<file path="config.mk">
export PLATFORM = ihp-sg13g2
export DESIGN_NAME = clk_div_n_flat
export DESIGN_NICKNAME = d
export VERILOG_FILES = /design/src/rtl/clk_div_pkg.sv /design/src/rtl/clk_div_if.sv /design/src/rtl/clk_div_ratio_reg.sv /design/src/rtl/clk_div_n.sv /design/src/flat_wrapper.sv
export SDC_FILE = /design/constraint.sdc
export NUM_CORES = 1
export LEC_CHECK = 0
export BUFFER_PORTS_ARGS = -buffer_cell sg13g2_buf_2
export CAP_MARGIN = 20
export CORE_UTILIZATION = 50
export CTS_CLUSTER_SIZE = 4
export DETAILED_ROUTE_END_ITERATION = 10
export PLACE_DENSITY = 0.73
export SYNTH_ARGS = -nofsm -noshare
export SYNTH_HDL_FRONTEND = slang
export SYNTH_SLANG_ARGS = --single-unit
</file>
<file path="constraint.sdc">
create_clock -name clk -period 1.57 [get_ports clk]
set_input_delay 0.3925 -clock clk [delete_from_list [all_inputs] [get_ports clk]]
set_output_delay 0.3925 -clock clk [all_outputs]
set_load 0.05 [all_outputs]
</file>
<file path="src/rtl/clk_div_pkg.sv">
// clk_div_n shared types and helpers.
// Optional feature macro: CLK_DIV_DUTY_PROG_EN.
package clk_div_pkg;

  typedef enum logic [1:0] {
    IDLE     = 2'd0,
    RUN      = 2'd1,
    STOPPING = 2'd2
  } state_e;

  localparam int MIN_DIV = 2;

  function automatic int unsigned half_of(
    input int unsigned n
  );
    return (n + 1) / 2;
  endfunction

endpackage

</file>
<file path="src/rtl/clk_div_if.sv">
// clk_div_n control/status bundle.
// Optional feature macro: CLK_DIV_DUTY_PROG_EN (adds duty_hi).
interface clk_div_if #(
  parameter int DIV_W = 8
);

  logic             en;
  logic             load;
  logic [DIV_W-1:0] div_ratio;
`ifdef CLK_DIV_DUTY_PROG_EN
  logic [DIV_W-1:0] duty_hi;
`endif
  logic             clk_out;
  logic             tick;
  logic             busy;
  logic             ratio_err;

  modport master (
`ifdef CLK_DIV_DUTY_PROG_EN
    output duty_hi,
`endif
    output en,
    output load,
    output div_ratio,
    input  clk_out,
    input  tick,
    input  busy,
    input  ratio_err
  );

  modport slave (
`ifdef CLK_DIV_DUTY_PROG_EN
    input  duty_hi,
`endif
    input  en,
    input  load,
    input  div_ratio,
    output clk_out,
    output tick,
    output busy,
    output ratio_err
  );

endinterface

</file>
<file path="src/rtl/clk_div_ratio_reg.sv">
// Pending/active ratio registers with clamping and sticky error.
// Optional feature macro: CLK_DIV_DUTY_PROG_EN.
module clk_div_ratio_reg
  import clk_div_pkg::*;
#(
  parameter int DIV_W       = 8,
  parameter int DEFAULT_DIV = 3
) (
  input  logic             clk,
  input  logic             rst,
  input  logic             i_load,
  input  logic [DIV_W-1:0] i_div_ratio,
`ifdef CLK_DIV_DUTY_PROG_EN
  input  logic [DIV_W-1:0] i_duty_hi,
`endif
  input  logic             i_adopt,
  output logic [DIV_W-1:0] o_n,
  output logic [DIV_W-1:0] o_n_nxt,
  output logic [DIV_W-1:0] o_h_nxt,
  output logic             o_ratio_err
);

  localparam logic [DIV_W-1:0] DEF_N =
    DIV_W'(DEFAULT_DIV);
  localparam logic [DIV_W-1:0] DEF_H =
    DIV_W'(half_of(32'(DEFAULT_DIV)));
  localparam logic [DIV_W-1:0] MIN_N =
    DIV_W'(MIN_DIV);

  logic [DIV_W-1:0] r_act_n;
  logic [DIV_W-1:0] r_act_h;
  logic [DIV_W-1:0] r_pend_n;
  logic [DIV_W-1:0] r_pend_h;
  logic             r_pend_v;
  logic             r_err;

  logic             w_ld_low;
  logic [DIV_W-1:0] w_ld_n;
  logic [DIV_W-1:0] w_ld_h;
  logic             w_ld_bad;
  logic             w_take;

  assign w_ld_low = i_div_ratio < MIN_N;
  assign w_ld_n   = w_ld_low ? MIN_N : i_div_ratio;

`ifdef CLK_DIV_DUTY_PROG_EN
  logic w_h_lo;
  logic w_h_hi;

  // high time must leave at least one low cycle
  assign w_h_lo   = i_duty_hi == '0;
  assign w_h_hi   = i_duty_hi >= w_ld_n;
  assign w_ld_h   = w_h_lo ? DIV_W'(1) :
                    w_h_hi ? w_ld_n - DIV_W'(1) :
                    i_duty_hi;
  assign w_ld_bad = w_ld_low | w_h_lo | w_h_hi;
`else
  assign w_ld_h   = DIV_W'(half_of(32'(w_ld_n)));
  assign w_ld_bad = w_ld_low;
`endif

  assign w_take  = i_adopt & r_pend_v;
  assign o_n     = r_act_n;
  assign o_n_nxt = w_take ? r_pend_n : r_act_n;
  assign o_h_nxt = w_take ? r_pend_h : r_act_h;
  assign o_ratio_err = r_err;

  always_ff @(posedge clk) begin
    if (rst) begin
      r_act_n  <= DEF_N;
      r_act_h  <= DEF_H;
      r_pend_n <= DEF_N;
      r_pend_h <= DEF_H;
      r_pend_v <= 1'b0;
      r_err    <= 1'b0;
    end else begin
      r_act_n <= o_n_nxt;
      r_act_h <= o_h_nxt;
      if (i_load) begin
        r_pend_n <= w_ld_n;
        r_pend_h <= w_ld_h;
        r_pend_v <= 1'b1;
      end else if (w_take) begin
        r_pend_v <= 1'b0;
      end
      if (i_load && w_ld_bad) begin
        r_err <= 1'b1;
      end
    end
  end

endmodule

</file>
<file path="src/rtl/clk_div_n.sv">
// Runtime-programmable glitch-free integer clock divider.
// Optional feature macro: CLK_DIV_DUTY_PROG_EN.
module clk_div_n
  import clk_div_pkg::*;
#(
  parameter int DIV_W       = 8,
  parameter int DEFAULT_DIV = 3
) (
  input logic      clk,
  input logic      rst,
  clk_div_if.slave bus
);

  state_e           r_state;
  state_e           w_state_nxt;
  logic [DIV_W-1:0] r_cnt;
  logic [DIV_W-1:0] w_cnt_nxt;
  logic             r_p;
  logic             r_n;
  logic             w_p_nxt;

  logic [DIV_W-1:0] w_n;
  logic [DIV_W-1:0] w_n_nxt;
  logic [DIV_W-1:0] w_h_nxt;
  logic [DIV_W-1:0] w_last;
  logic             w_wrap;
  logic             w_busy;
  logic             w_adopt;

  clk_div_ratio_reg #(
    .DIV_W       (DIV_W),
    .DEFAULT_DIV (DEFAULT_DIV)
  ) u_ratio (
    .clk         (clk),
    .rst         (rst),
    .i_load      (bus.load),
    .i_div_ratio (bus.div_ratio),
`ifdef CLK_DIV_DUTY_PROG_EN
    .i_duty_hi   (bus.duty_hi),
`endif
    .i_adopt     (w_adopt),
    .o_n         (w_n),
    .o_n_nxt     (w_n_nxt),
    .o_h_nxt     (w_h_nxt),
    .o_ratio_err (bus.ratio_err)
  );

  assign w_last  = w_n - DIV_W'(1);
  assign w_busy  = r_state != IDLE;
  assign w_wrap  = w_busy && (r_cnt == w_last);
  assign w_adopt = (r_state == IDLE) | w_wrap;

  always_comb begin
    w_state_nxt = r_state;
    unique case (r_state)
      IDLE: begin
        if (bus.en) w_state_nxt = RUN;
      end
      RUN: begin
        if (!bus.en)
          w_state_nxt = w_wrap ? IDLE : STOPPING;
      end
      STOPPING: begin
        if (bus.en)      w_state_nxt = RUN;
        else if (w_wrap) w_state_nxt = IDLE;
      end
      default: w_state_nxt = IDLE;
    endcase

    w_cnt_nxt = '0;
    if (w_busy && !w_wrap && w_state_nxt != IDLE)
      w_cnt_nxt = r_cnt + DIV_W'(1);

    // phase for the period being entered uses the adopted H
    w_p_nxt = (w_state_nxt != IDLE) &&
              (w_cnt_nxt < w_h_nxt);
  end

  always_ff @(posedge clk) begin
    if (rst) begin
      r_state <= IDLE;
      r_cnt   <= '0;
      r_p     <= 1'b0;
    end else begin
      r_state <= w_state_nxt;
      r_cnt   <= w_cnt_nxt;
      r_p     <= w_p_nxt;
    end
  end

  always_ff @(negedge clk) begin
    if (rst) r_n <= 1'b0;
    else     r_n <= r_p;
  end

`ifdef CLK_DIV_DUTY_PROG_EN
  assign bus.clk_out = r_p;
`else
  // odd ratios delay the rise by half a cycle
  assign bus.clk_out = r_p & (r_n | ~w_n[0]);
`endif

  assign bus.tick = w_busy && (r_cnt == '0);
  assign bus.busy = w_busy;

endmodule
</file>
<file path="src/flat_wrapper.sv">
// flat-port wrapper written by rule: the top's interface ports become plain ports
module clk_div_n_flat import clk_div_pkg::*;
#(
  parameter int DIV_W       = 8,
  parameter int DEFAULT_DIV = 3
)
  (clk, rst, bus_en, bus_load, bus_div_ratio, bus_clk_out, bus_tick, bus_busy, bus_ratio_err);
  clk_div_if #(.DIV_W(DIV_W)) bus_i ();
  input logic clk;
  input logic rst;
  input wire logic [$bits(bus_i.en)-1:0] bus_en;
  input wire logic [$bits(bus_i.load)-1:0] bus_load;
  input wire logic [$bits(bus_i.div_ratio)-1:0] bus_div_ratio;
  output wire logic [$bits(bus_i.clk_out)-1:0] bus_clk_out;
  output wire logic [$bits(bus_i.tick)-1:0] bus_tick;
  output wire logic [$bits(bus_i.busy)-1:0] bus_busy;
  output wire logic [$bits(bus_i.ratio_err)-1:0] bus_ratio_err;
  assign bus_i.en = bus_en;
  assign bus_i.load = bus_load;
  assign bus_i.div_ratio = bus_div_ratio;
  assign bus_clk_out = bus_i.clk_out;
  assign bus_tick = bus_i.tick;
  assign bus_busy = bus_i.busy;
  assign bus_ratio_err = bus_i.ratio_err;
  clk_div_n #(.DIV_W(DIV_W), .DEFAULT_DIV(DEFAULT_DIV)) u_core (.clk(clk), .rst(rst), .bus(bus_i));
endmodule
</file>
======== Word-level counts from Yosys, hierarchy flattened ========
Index checks and enable logic that the tools add are counted.
storage, ports and cells
  register bits ........................... 46
  bits of input ports ..................... 12
operators by class
  $add $sub $neg .......................... 3
  $lt $le $gt $ge ......................... 2
  eq/ne operators ......................... 3
  multiplexer cells ....................... 11
  bitwise logic cells ..................... 5
  reductions and logical operators ........ 12
operators with widths
  operator             number
  $mux 8               3
  $mux 2               5
  $add 8x1->9 const B  1
  $add 8x1->8 const B  1
  $eq 8x8->1           1
  $logic_not 8->1      1
  $lt 8x2->1 const B   1
  $lt 8x8->1           1
  $sub 8x1->8 const B  1
  $logic_and 1x1->1    6
  $pmux 2 s3           1
  $reduce_bool 2->1    3
  $and 1x1->1          2
  $eq 2x1->1 const B   1
  $eq 2x2->1 const B   1
  $logic_not 2->1      1
  $mux 1               2
  $or 1x1->1           2
  $logic_not 1->1      1
  $not 1->1            1

======== Depth between registers and ports, before layout ========
Gate-level depths: netlist of run 1.
  word-level depth ........................ 11
  mapped depth ............................ 13

======== By module ========
From an unflattened synthesis of run 1, not the netlist that was laid out.
second synthesis, totals
  cell total of the unflattened synthesis .. 288
  area, all modules ....................... 4,819.0 um2
modules (own cells, without submodules)
  module             times used  cells each  area an instance (um2)
  clk_div_ratio_reg  1           150         2,941.1
  clk_div_n          1           138         1,877.8

==> impl_metrics.toml, run 1 <==
[setup_path]
critPathLaunchType = "register"
arrival_ps = 1430
required_ps = 1180
critical_path.endpoint_type = "output pin"
critPathKind = "reg2out"
worstPathMaxFanout = 1
reg2regPathDepth = 11

[finish]
nets = 420
syn2layout_area_growth_pct = 23.39
drive_gt1_share_pct = 14.95
fillers = 502
n_antenna_cell = 0
finish.utilization_pct = 63.20

[sta]
layout_setup_ws_ps = -254.9
drv_fanout = 0
setup_violations = 3
relSlewSlack_pct = 91.61
timing.clock.skew_ps = 12.64
worst_pin_slew_ps = 210.4
hold_violations = 0
rsz0062_at_grt = "yes"
maxSlewViolCount = 0

[drt]
drt_iter0_drc = 99
wl_per_cell_um = 18.57
wirelength_mm = 7.575
viasPerCell = 5.326
ant_nets = 0
drc = 0
firstDrtPassIters = 4
dr_total_vias = 2173

[cts]
cts_buffer_depth = 2
clock-sinks = 46
clkTransAtPathRegs_ps = 50
cts_tree = "done"
htree_levels = 3
clk_latency_ps = 230
cts_buffers = 9
cts_root_buf = "buf_4"

[die]
rows = 25
n_tap_cell = 0
fp.dieW_um = 131.4
dieArea_mm2 = 0.01727
initial_core_util_pct = 51.22
die_h_um = 131.4
num_io_pins = 16
core_area_mm2 = 0.009072

[synthesis]
ys_seq_area_share_pct = 48.50
postSynthCellCount = 287
synth-simple-area-share_pct = 26.44
synth_comb_area_leader = "simple AND/OR/NAND/NOR gates"
syn_area_mm2 = 0.004647
ys_warn_count = 1
synth_compound_area_share_pct = 8.785
post_synth_num_cell_types = 34
synth_top_area_share_pct = 48.50
synth_area_leaders = "dfrbpq_1 48%, nand2_1 5.6%, nor2_1 5.5%, a21oi_1 4.3%, mux2_1 4.3%"
synth-seq-cells = 46
syn_area_per_cell_um2 = 16.19
synth_top_area_cell = "dfrbpq_1"
ys.flop_type = "dfrbpq_1"
synth-xor-area-share_pct = 5.935
synthMuxAreaShare_pct = 5.584

[place]
place_hpwl_mm = 5.792
gp_congestion = 0.4937
dpl_worst_slack_ps = -189.1
io_buffers = 15

[global_route]
grt_remaining_overflow = 0
first_global_vias = 2135
antenna_found_initial = 0
grt_max_degree = 9
grt_pass1_wl_mm = 11.93
grt.total_usage_pct = 6.196

[power_and_ir_drop]
powerDensity_mw_per_mm2 = 408.8
power_leakage_nw = 229.7
ir_worst_vdd_mv = 3.013

[status]
status = "finished, violations left"
violations = "setup timing"

[worst_hold_path]
hold_path.class = "in2reg"
hold_depth = 2

[run]
cap_violations = 0
==> worst max-delay path, cell delays in order (launching register included) <==
cell	delay, ps
dfrbpq_1	170
nand2b_1	70
and2_2	110
buf_8	90
==> cell families after synthesis <==
group,after synthesis
other,1
DFF,46
AOI/OAI and AO/OA,41
xor gates and xnor gates,19
and+or+nand+nor,142
muxes,14
buffers and inverters,24
==> report_power, final <==
group / switching [W] / internal (W)
sequential: 0.0000176 / 0.00162
clock: 0.000246 / 0.000216
combinational: 0.000124 / 0.000122
==> state kept, by name, indices dropped and copies added (netlist names) <==
signal,cells
u_core.r_cnt,8
u_core.u_ratio.o_n,8
u_core.u_ratio.r_act_h,8
u_core.u_ratio.r_pend_h,8
u_core.u_ratio.r_pend_n,8
u_core.r_state,2
u_core.r_n,1
u_core.r_p,1
u_core.u_ratio.o_ratio_err,1
u_core.u_ratio.r_pend_v,1
==> cell usage after synthesis, types with 2 or more instances <==
| library cell | n |
|---|---|
| a21o_1 | 2 |
| a21oi_1 | 22 |
| a221oi_1 | 3 |
| and2_1 | 5 |
| and3_1 | 3 |
| buf_1 | 10 |
| buf_2 | 2 |
| dfrbpq_1 | 46 |
| inv_1 | 10 |
| mux2_1 | 11 |
| mux2_2 | 3 |
| nand2_1 | 36 |
| nand2b_1 | 10 |
| nand3_1 | 7 |
| nand3b_1 | 2 |
| nand4_1 | 2 |
| nor2_1 | 35 |
| nor2b_1 | 15 |
| nor3_1 | 5 |
| nor4_1 | 6 |
| o21ai_1 | 11 |
| or2_1 | 10 |
| or3_1 | 2 |
| or4_1 | 2 |
| xnor2_1 | 11 |
| xor2_1 | 8 |
==> stage by stage <==
stage               hold WS, ps  instances  power, W  TNS (ps)  instance area, um^2
global placement          272.8        385  0.001868    -304.0                 5354
finish                    278.6        408  0.002344    -502.9                 5734
detailed placement        277.6        385  0.001873    -401.4                 5354
CTS                       268.8        404  0.002340    -468.8                 5592
floorplan                 273.2        332  0.001819    -71.82                 4995
global route              256.5        408  0.002437     -2072                 5734
==> layout make-up <==
class | instances | area, um^2 | area share, %
Clock buffer | 9 | 130.6 | 2.278
Sequential cell | 46 | 2261 | 39.43
Inverter | 9 | 48.99 | 0.8544
Clock inverter | 3 | 16.33 | 0.2848
Tie cell | 46 | 333.8 | 5.823
Timing Repair Buffer | 79 | 707.6 | 12.34
Multi-Input combinational cell | 216 | 2235 | 38.99
==> final timing paths <==
check             slack (ps)                         end                        from
setup / recovery        -250                 bus_clk_out                  u_core.r_n
hold / removal           280           u_core.r_state[1]                      bus_en
setup reg to reg        -210                  u_core.r_p       u_core.u_ratio.o_n[3]
hold reg to reg          290  u_core.u_ratio.o_ratio_err  u_core.u_ratio.o_ratio_err
==> timing repair <==
item,4_1_cts,5_1_grt
gates resized for setup,10,23
pin swaps,12,15
hold buffers,0,0
setup buffers,8,5
endpoints found under the hold margin,0,0
setup endpoints to repair,5,19
==> per-layer routing <==
| metal | share of wire, % | global-route usage [%] | vias up | routed length [um] |
|---|---|---|---|---|
| Metal5 | 0.013 | 0 | - | 1 |
| Metal4 | 3.1 | 0 | 2 | 238 |
| Metal3 | 42 | 9.341 | 38 | 3166 |
| Metal2 | 55 | 16.34 | 941 | 4167 |
| Metal1 | - | - | 1192 | - |
==> cell usage in the layout (no fill, tap or decap), types with 11 or more instances in the layout <==
master	instances
dfrbpq_1	42
buf_1	53
nor2b_1	14
tiehi	46
buf_2	20
a21oi_1	21
nand2_1	35
inv_1	12
nor2_1	25
o21ai_1	11
xnor2_1	11
Power figures use the tool's default switching activity.
==> run 2, diff against run 1 <==
--- a/config.mk
+++ b/config.mk
@@ -5,12 +5,13 @@
 export SDC_FILE = /design/constraint.sdc
 export NUM_CORES = 1
 export LEC_CHECK = 0
+export ABC_AREA = 1
 export BUFFER_PORTS_ARGS = -buffer_cell sg13g2_buf_2
 export CAP_MARGIN = 20
 export CORE_UTILIZATION = 50
 export CTS_CLUSTER_SIZE = 4
 export DETAILED_ROUTE_END_ITERATION = 10
-export PLACE_DENSITY = 0.73
+export PLACE_DENSITY = 0.74
 export SYNTH_ARGS = -nofsm -noshare
 export SYNTH_HDL_FRONTEND = slang
 export SYNTH_SLANG_ARGS = --single-unit
==> run 2 against run 1 <==
- the run still ends with setup timing unresolved
- register-to-register slack about the same
- cell count up 5.1%
- synthesized cell count up 4.5%
- non-clock buffer count up 1
- combinational power up 17%
- core utilization up 2.4 points
- setup slack better by 30 ps
- sequential power about the same
- global-route usage up 0.78 points
- die area down 4.2%
- largest power group unchanged
==> impl_metrics.toml, run 2 <==
[finish]
drive_gt1_share_pct = 14.22
syn2layout_area_growth_pct = 26.59
final_cell_mix = "61 x buf_1, 46 x tiehi, 44 x dfrbpq_1"
n_antenna_cell = 0
nets = 436
final_common_cell = "buf_1"

[synthesis]
syn_area_mm2 = 0.004380
postSynthCellCount = 300
syn_area_per_cell_um2 = 14.60
synth_top_area_share_pct = 51.45
synth_commonest_cells = "46 x dfrbpq_1, 46 x nand2_1, 39 x inv_1"
synth_area_leaders = "dfrbpq_1 51%, nand2_1 7.6%, a21oi_1 5.8%, nor2_1 5.6%, o21ai_1 5.6%"
ys.flop_type = "dfrbpq_1"
synth-seq-cells = 46
ys_warn_count = 1
post_synth_num_cell_types = 26
ys_seq_area_share_pct = 51.45
synth_top_area_cell = "dfrbpq_1"

[setup_path]
crit_buf_inv = 2
crit_cells = 20
r2r-end = "u_core.r_p"
critPathLaunchType = "register"
worstPathMaxFanout = 4
path_cells = "nor2_2 -> nand3_1 -> nor2_2 -> nand3_1 -> nand2_1 -> nand2_1 -> nor2b_2 -> nand2_2 -> nand3_1 -> buf_4 -> buf_2 -> nor2_2 -> nor2b_1 -> nor2_1 -> nand2_1 -> nand2_1 -> nand2_1 -> nand2_1 -> nand2_1 -> a21oi_2"
critical_path.endpoint_type = "register"
path_delay_family = "simple AND/OR/NAND/NOR gates"
required_ps = 1690
reg2regPathDepth = 20
r2r_slack_ps = -220
critPathKind = "reg2reg"
max_stage_delay_ps = 190
crit_top_cell = "nand2_1"
arrival_ps = 1910
slowest_stage = "dfrbpq_2"
r2r-start = "u_core.u_ratio.o_n[1]"

[cts]
cts_root_buf = "buf_4"
clk_latency_ps = 230
cts_tree = "done"
cts_buffer_depth = 2
cts_buffers = 9
clock-sinks = 46
clkTransAtPathRegs_ps = 50
htree_levels = 3

[die]
initial_core_util_pct = 51.85
die_h_um = 128.6
core_area_mm2 = 0.008448
rows = 24
n_tap_cell = 0
fp.dieW_um = 128.6
dieArea_mm2 = 0.01654
num_io_pins = 16

[power_and_ir_drop]
ir_worst_vdd_mv = 4.272
powerDensity_mw_per_mm2 = 445.8
power_leakage_nw = 200.7
total_power_w = 0.002472

[drt]
drt_iter0_drc = 97
dr_total_vias = 2186
viasPerCell = 5.096
wirelength_mm = 7.661
ant_nets = 0
wl_per_cell_um = 17.86
drc = 0
firstDrtPassIters = 4

[status]
status = "finished, violations left"
violations = "setup timing"

[sta]
worst_pin_slew_ps = 237.0
layout_setup_ws_ps = -224.7
clock.fmax_mhz = 557.2
min_period_ps = 1795
hold_violations = 0
rsz0062_at_grt = "yes"
timing.clock.skew_ps = 6.422
setup_violations = 18
drv_fanout = 0
fin_crit_sh_pct = 114.3
maxSlewViolCount = 0
relSlewSlack_pct = 90.55

[global_route]
grt_remaining_overflow = 0
antenna_found_initial = 0
grt.total_usage_pct = 6.978
grt_max_degree = 9
first_global_vias = 2156
grt_pass1_wl_mm = 12.56

[worst_hold_path]
whs_endpoint = "u_core.u_ratio.o_ratio_err"
hold_start = "u_core.u_ratio.o_ratio_err"
hold_depth = 2
hold_path.class = "reg2reg"

[place]
place_hpwl_mm = 5.999
dpl_worst_slack_ps = -226.6
gp_congestion = 0.4935
io_buffers = 15

[run]
cap_violations = 0
[run 2: changes by cell type after synthesis, moves of 6 or more]
cell / before / now
nand2_1: 36 / 46
o21ai_1: 11 / 27
or2_1: 10 / 1
nor2b_1: 15 / 4
nand3_1: 7 / 14
inv_1: 10 / 39
a21oi_1: 22 / 28
xor2_1: 8 / 2
mux2_1: 11 / 0
[run 2: what timing repair did]
action                                  in CTS  in global routing
endpoints found under the setup margin      18                 28
pin swaps                                    4                  1
setup buffers                                6                  2
hold buffers                                 0                  0
resized for setup                           16                 14
[run 2: through the flow]
stage          hold WS, ps  util [%]  instance area [um^2]  setup TNS [ps]  std cells
2_1_floorplan        275.7         -                  4737          -86.73        345
3_3_place_gp         277.0     61.30                  5178          -387.0        406
3_5_place_dp         281.0     61.30                  5178           -1306        406
4_1_cts              276.0     64.65                  5461          -523.2        428
5_1_grt              264.2     65.64                  5545           -3886        429
6_report             289.5     65.64                  5545          -984.5        429
[run 2: how the worst max path moves through the flow]
stage | startpoint | to | slack, ps
after floorplan | u_core.u_ratio.o_n[0] | u_core.r_p | -90
after global placement | u_core.u_ratio.o_n[2] | u_core.r_p | -130
after detailed placement | u_core.u_ratio.o_n[1] | u_core.r_p | -230
after CTS | u_core.r_n | bus_clk_out | -230
after global routing | u_core.u_ratio.o_n[1] | u_core.r_p | -380
final | u_core.u_ratio.o_n[1] | u_core.r_p | -220
[run 2: metal layers]
metal	up-vias	global-route usage, %	part of all wire (%)	wire, um
Metal1	1212	-	-	-
Metal2	930	19.02	55	4243
Metal3	44	9.980	41	3105
Metal4	0	0	4.1	313
Metal5	-	0	0	0
[run 2: area by class of cell]
cell class	count	area [um^2]
fill	466	2903
sequential	46	2257
multi-input combinational	202	1878
timing repair buffer	80	675.0
tie	46	333.8
inverter	38	217.7
clock buffer	14	166.9
clock inverter	3	16.33
[run 2: tightest hold or removal path: stages, from the launching register on]
cell and delay, ps:
dfrbpq_1 190, a21oi_1 40, nor2_1 30
[run 2: cells by family (layout without fill, tap and decap cells)]
logic type	count (synthesis)	count (layout)	share of synthesized area, %
DFF	46	46	51.45
buffers and inverters	51	135	7.291
other	1	46	0.1657
AOI/OAI and AO/OA	60	60	12.80
xor gates and xnor gates	13	13	4.308
and+or+nand+nor	129	129	23.99
[run 2: where the power goes]
group / internal [W] / switching (W) / total [W]
registers: 0.00165 / 0.0000229 / 0.00167
clock network: 0.000252 / 0.000260 / 0.000512
logic: 0.000118 / 0.000170 / 0.000288
==> run 3, diff against run 2 <==
--- a/config.mk
+++ b/config.mk
@@ -5,13 +5,15 @@
 export SDC_FILE = /design/constraint.sdc
 export NUM_CORES = 1
 export LEC_CHECK = 0
-export ABC_AREA = 1
+export ABC_AREA = 0
 export BUFFER_PORTS_ARGS = -buffer_cell sg13g2_buf_2
 export CAP_MARGIN = 20
 export CORE_UTILIZATION = 50
 export CTS_CLUSTER_SIZE = 4
 export DETAILED_ROUTE_END_ITERATION = 10
-export PLACE_DENSITY = 0.74
+export PLACE_DENSITY = 0.73
+export REMOVE_ABC_BUFFERS = 1
+export SLEW_MARGIN = 20
 export SYNTH_ARGS = -nofsm -noshare
 export SYNTH_HDL_FRONTEND = slang
 export SYNTH_SLANG_ARGS = --single-unit
==> run 3 against run 2 <==
- the flow still finishes with violations (setup timing)
- sequential cell count unchanged
- cell count decreased by 5.1%
- setup slack got worse by 45 ps
==> impl_metrics.toml, run 3 (same netlist as run 1, synthesis figures left out) <==
[finish]
final_cell_mix = "49 x buf_1, 46 x tiehi, 44 x dfrbpq_1"
finish.utilization_pct = 64.16
syn2layout_area_growth_pct = 25.26
n_antenna_cell = 0
final_common_cell = "buf_1"
drive_gt1_share_pct = 14.50
nets = 419
fillers = 496

[drt]
ant_nets = 0
wl_per_cell_um = 19.62
firstDrtPassIters = 4
drc = 0
viasPerCell = 5.260
drt_iter0_drc = 77
dr_total_vias = 2141
wirelength_mm = 7.986

[sta]
rsz0062_at_grt = "yes"
setup_violations = 7
drv_fanout = 0
layout_setup_ws_ps = -269.4
relSlewSlack_pct = 92.50
worst_pin_slew_ps = 188.0
timing.clock.skew_ps = 5.891
hold_violations = 0
maxSlewViolCount = 0
holdWs_ps = 285.7

[cts]
cts.hold.buffers_added = 0
cts_tree = "done"
clkTransAtPathRegs_ps = 40
htree_levels = 3
cts_root_buf = "buf_4"
clock-sinks = 46
cts_buffers = 9
clk_latency_ps = 230
cts_buffer_depth = 2

[die]
rows = 25
core_area_mm2 = 0.009072
fp.dieW_um = 131.4
die_h_um = 131.4
num_io_pins = 16
initial_core_util_pct = 51.22
dieArea_mm2 = 0.01727
n_tap_cell = 0

[global_route]
first_global_vias = 2226
grt_remaining_overflow = 0
grt_max_degree = 9
grt.total_usage_pct = 6.631
antenna_found_initial = 0
grt_pass1_wl_mm = 12.86

[place]
gp_congestion = 0.4730
place_hpwl_mm = 6.204
io_buffers = 15

[setup_path]
critical_path.endpoint_type = "output pin"
path_delay_family = "flip-flops"
critPathKind = "reg2out"
worstPathMaxFanout = 1
max_stage_delay_ps = 170
crit_buf_inv = 1
critPathLaunchType = "register"
path_cells = "nand2b_1 -> and2_2 -> buf_8"
required_ps = 1180
slowest_stage = "dfrbpq_1"
arrival_ps = 1450

[power_and_ir_drop]
ir_worst_vdd_mv = 3.616
power_leakage_nw = 228.3
powerDensity_mw_per_mm2 = 409.1

[worst_hold_path]
hold_path.class = "in2reg"

[run]
cap_violations = 0

[status]
status = "finished, violations left"
violations = "setup timing"
## run 3: cell types whose count changed in the layout (fill, tap and decap cells not counted), moves of 5 or more
cell / before / now
a21oi_1: 27 / 22
buf_1: 61 / 49
buf_8: 2 / 8
inv_1: 37 / 12
mux2_1: 0 / 10
nand2_1: 41 / 35
nand2_2: 8 / 1
nand3_1: 14 / 7
nor2b_1: 3 / 15
o21ai_1: 27 / 11
or2_1: 1 / 10
xor2_1: 2 / 8
## run 3: repair_timing
action	CTS	global route
pin swaps	13	7
cloned	0	0
resized for setup	19	13
setup buffers	6	5
setup endpoints to repair	14	23
## run 3: metal layers
layer   vias up  routed length [um]  track usage (%)
Metal1     1189                   -                -
Metal2      920                4593            18.04
Metal3       32                3263            9.586
Metal4        0                 129                0
Metal5        -                   0                0
## run 3: stage by stage
stage | setup WS (ps) | cells | power [W] | setup TNS (ps) | instance area [um^2]
4_1_cts | -287.2 | 403 | 0.002381 | -541.2 | 5704
3_5_place_dp | -220.9 | 386 | 0.001880 | -1037 | 5380
6_report | -269.4 | 407 | 0.002381 | -523.2 | 5821
2_1_floorplan | -205.3 | 318 | 0.001788 | -243.3 | 4814
5_1_grt | -341.0 | 407 | 0.002475 | -2056 | 5821
3_3_place_gp | -151.3 | 386 | 0.001875 | -357.0 | 5380
## run 3: power by group
part / internal, W / switching [W]
logic: 0.000143 / 0.000129
registers: 0.00162 / 0.0000188
clock network: 0.000216 / 0.000257
## run 3: worst reg2reg max path, stage by stage, from the launching register on
cell	delay, ps
dfrbpq_2	200
or4_1	210
buf_1	70
nor4_1	130
a221oi_1	80
nor2_1	90
a21o_2	190
buf_8	100
mux2_2	120
nor4_2	50
or4_1	190
a21o_1	110
a221oi_1	110
## run 3: layout make-up
class	count	area [um^2]	area share (%)
flip-flops and latches	46	2257	38.78
multi-input cells	216	2226	38.25
repair buffers	78	807.4	13.87
tie cells	46	333.8	5.736
clock buffers	9	130.6	2.244
inverters	9	48.99	0.8416
clock inverters	3	16.33	0.2805
## run 3: path summary, 6_finish.rpt
kind,slack (ps),to,start,cells past startpoint
max,-270,bus_clk_out,u_core.r_n,3
max reg2reg,-230,u_core.r_p,u_core.u_ratio.o_n[0],12
min,290,u_core.r_state[1],bus_en,2
min reg2reg,290,u_core.u_ratio.o_ratio_err,u_core.u_ratio.o_ratio_err,2
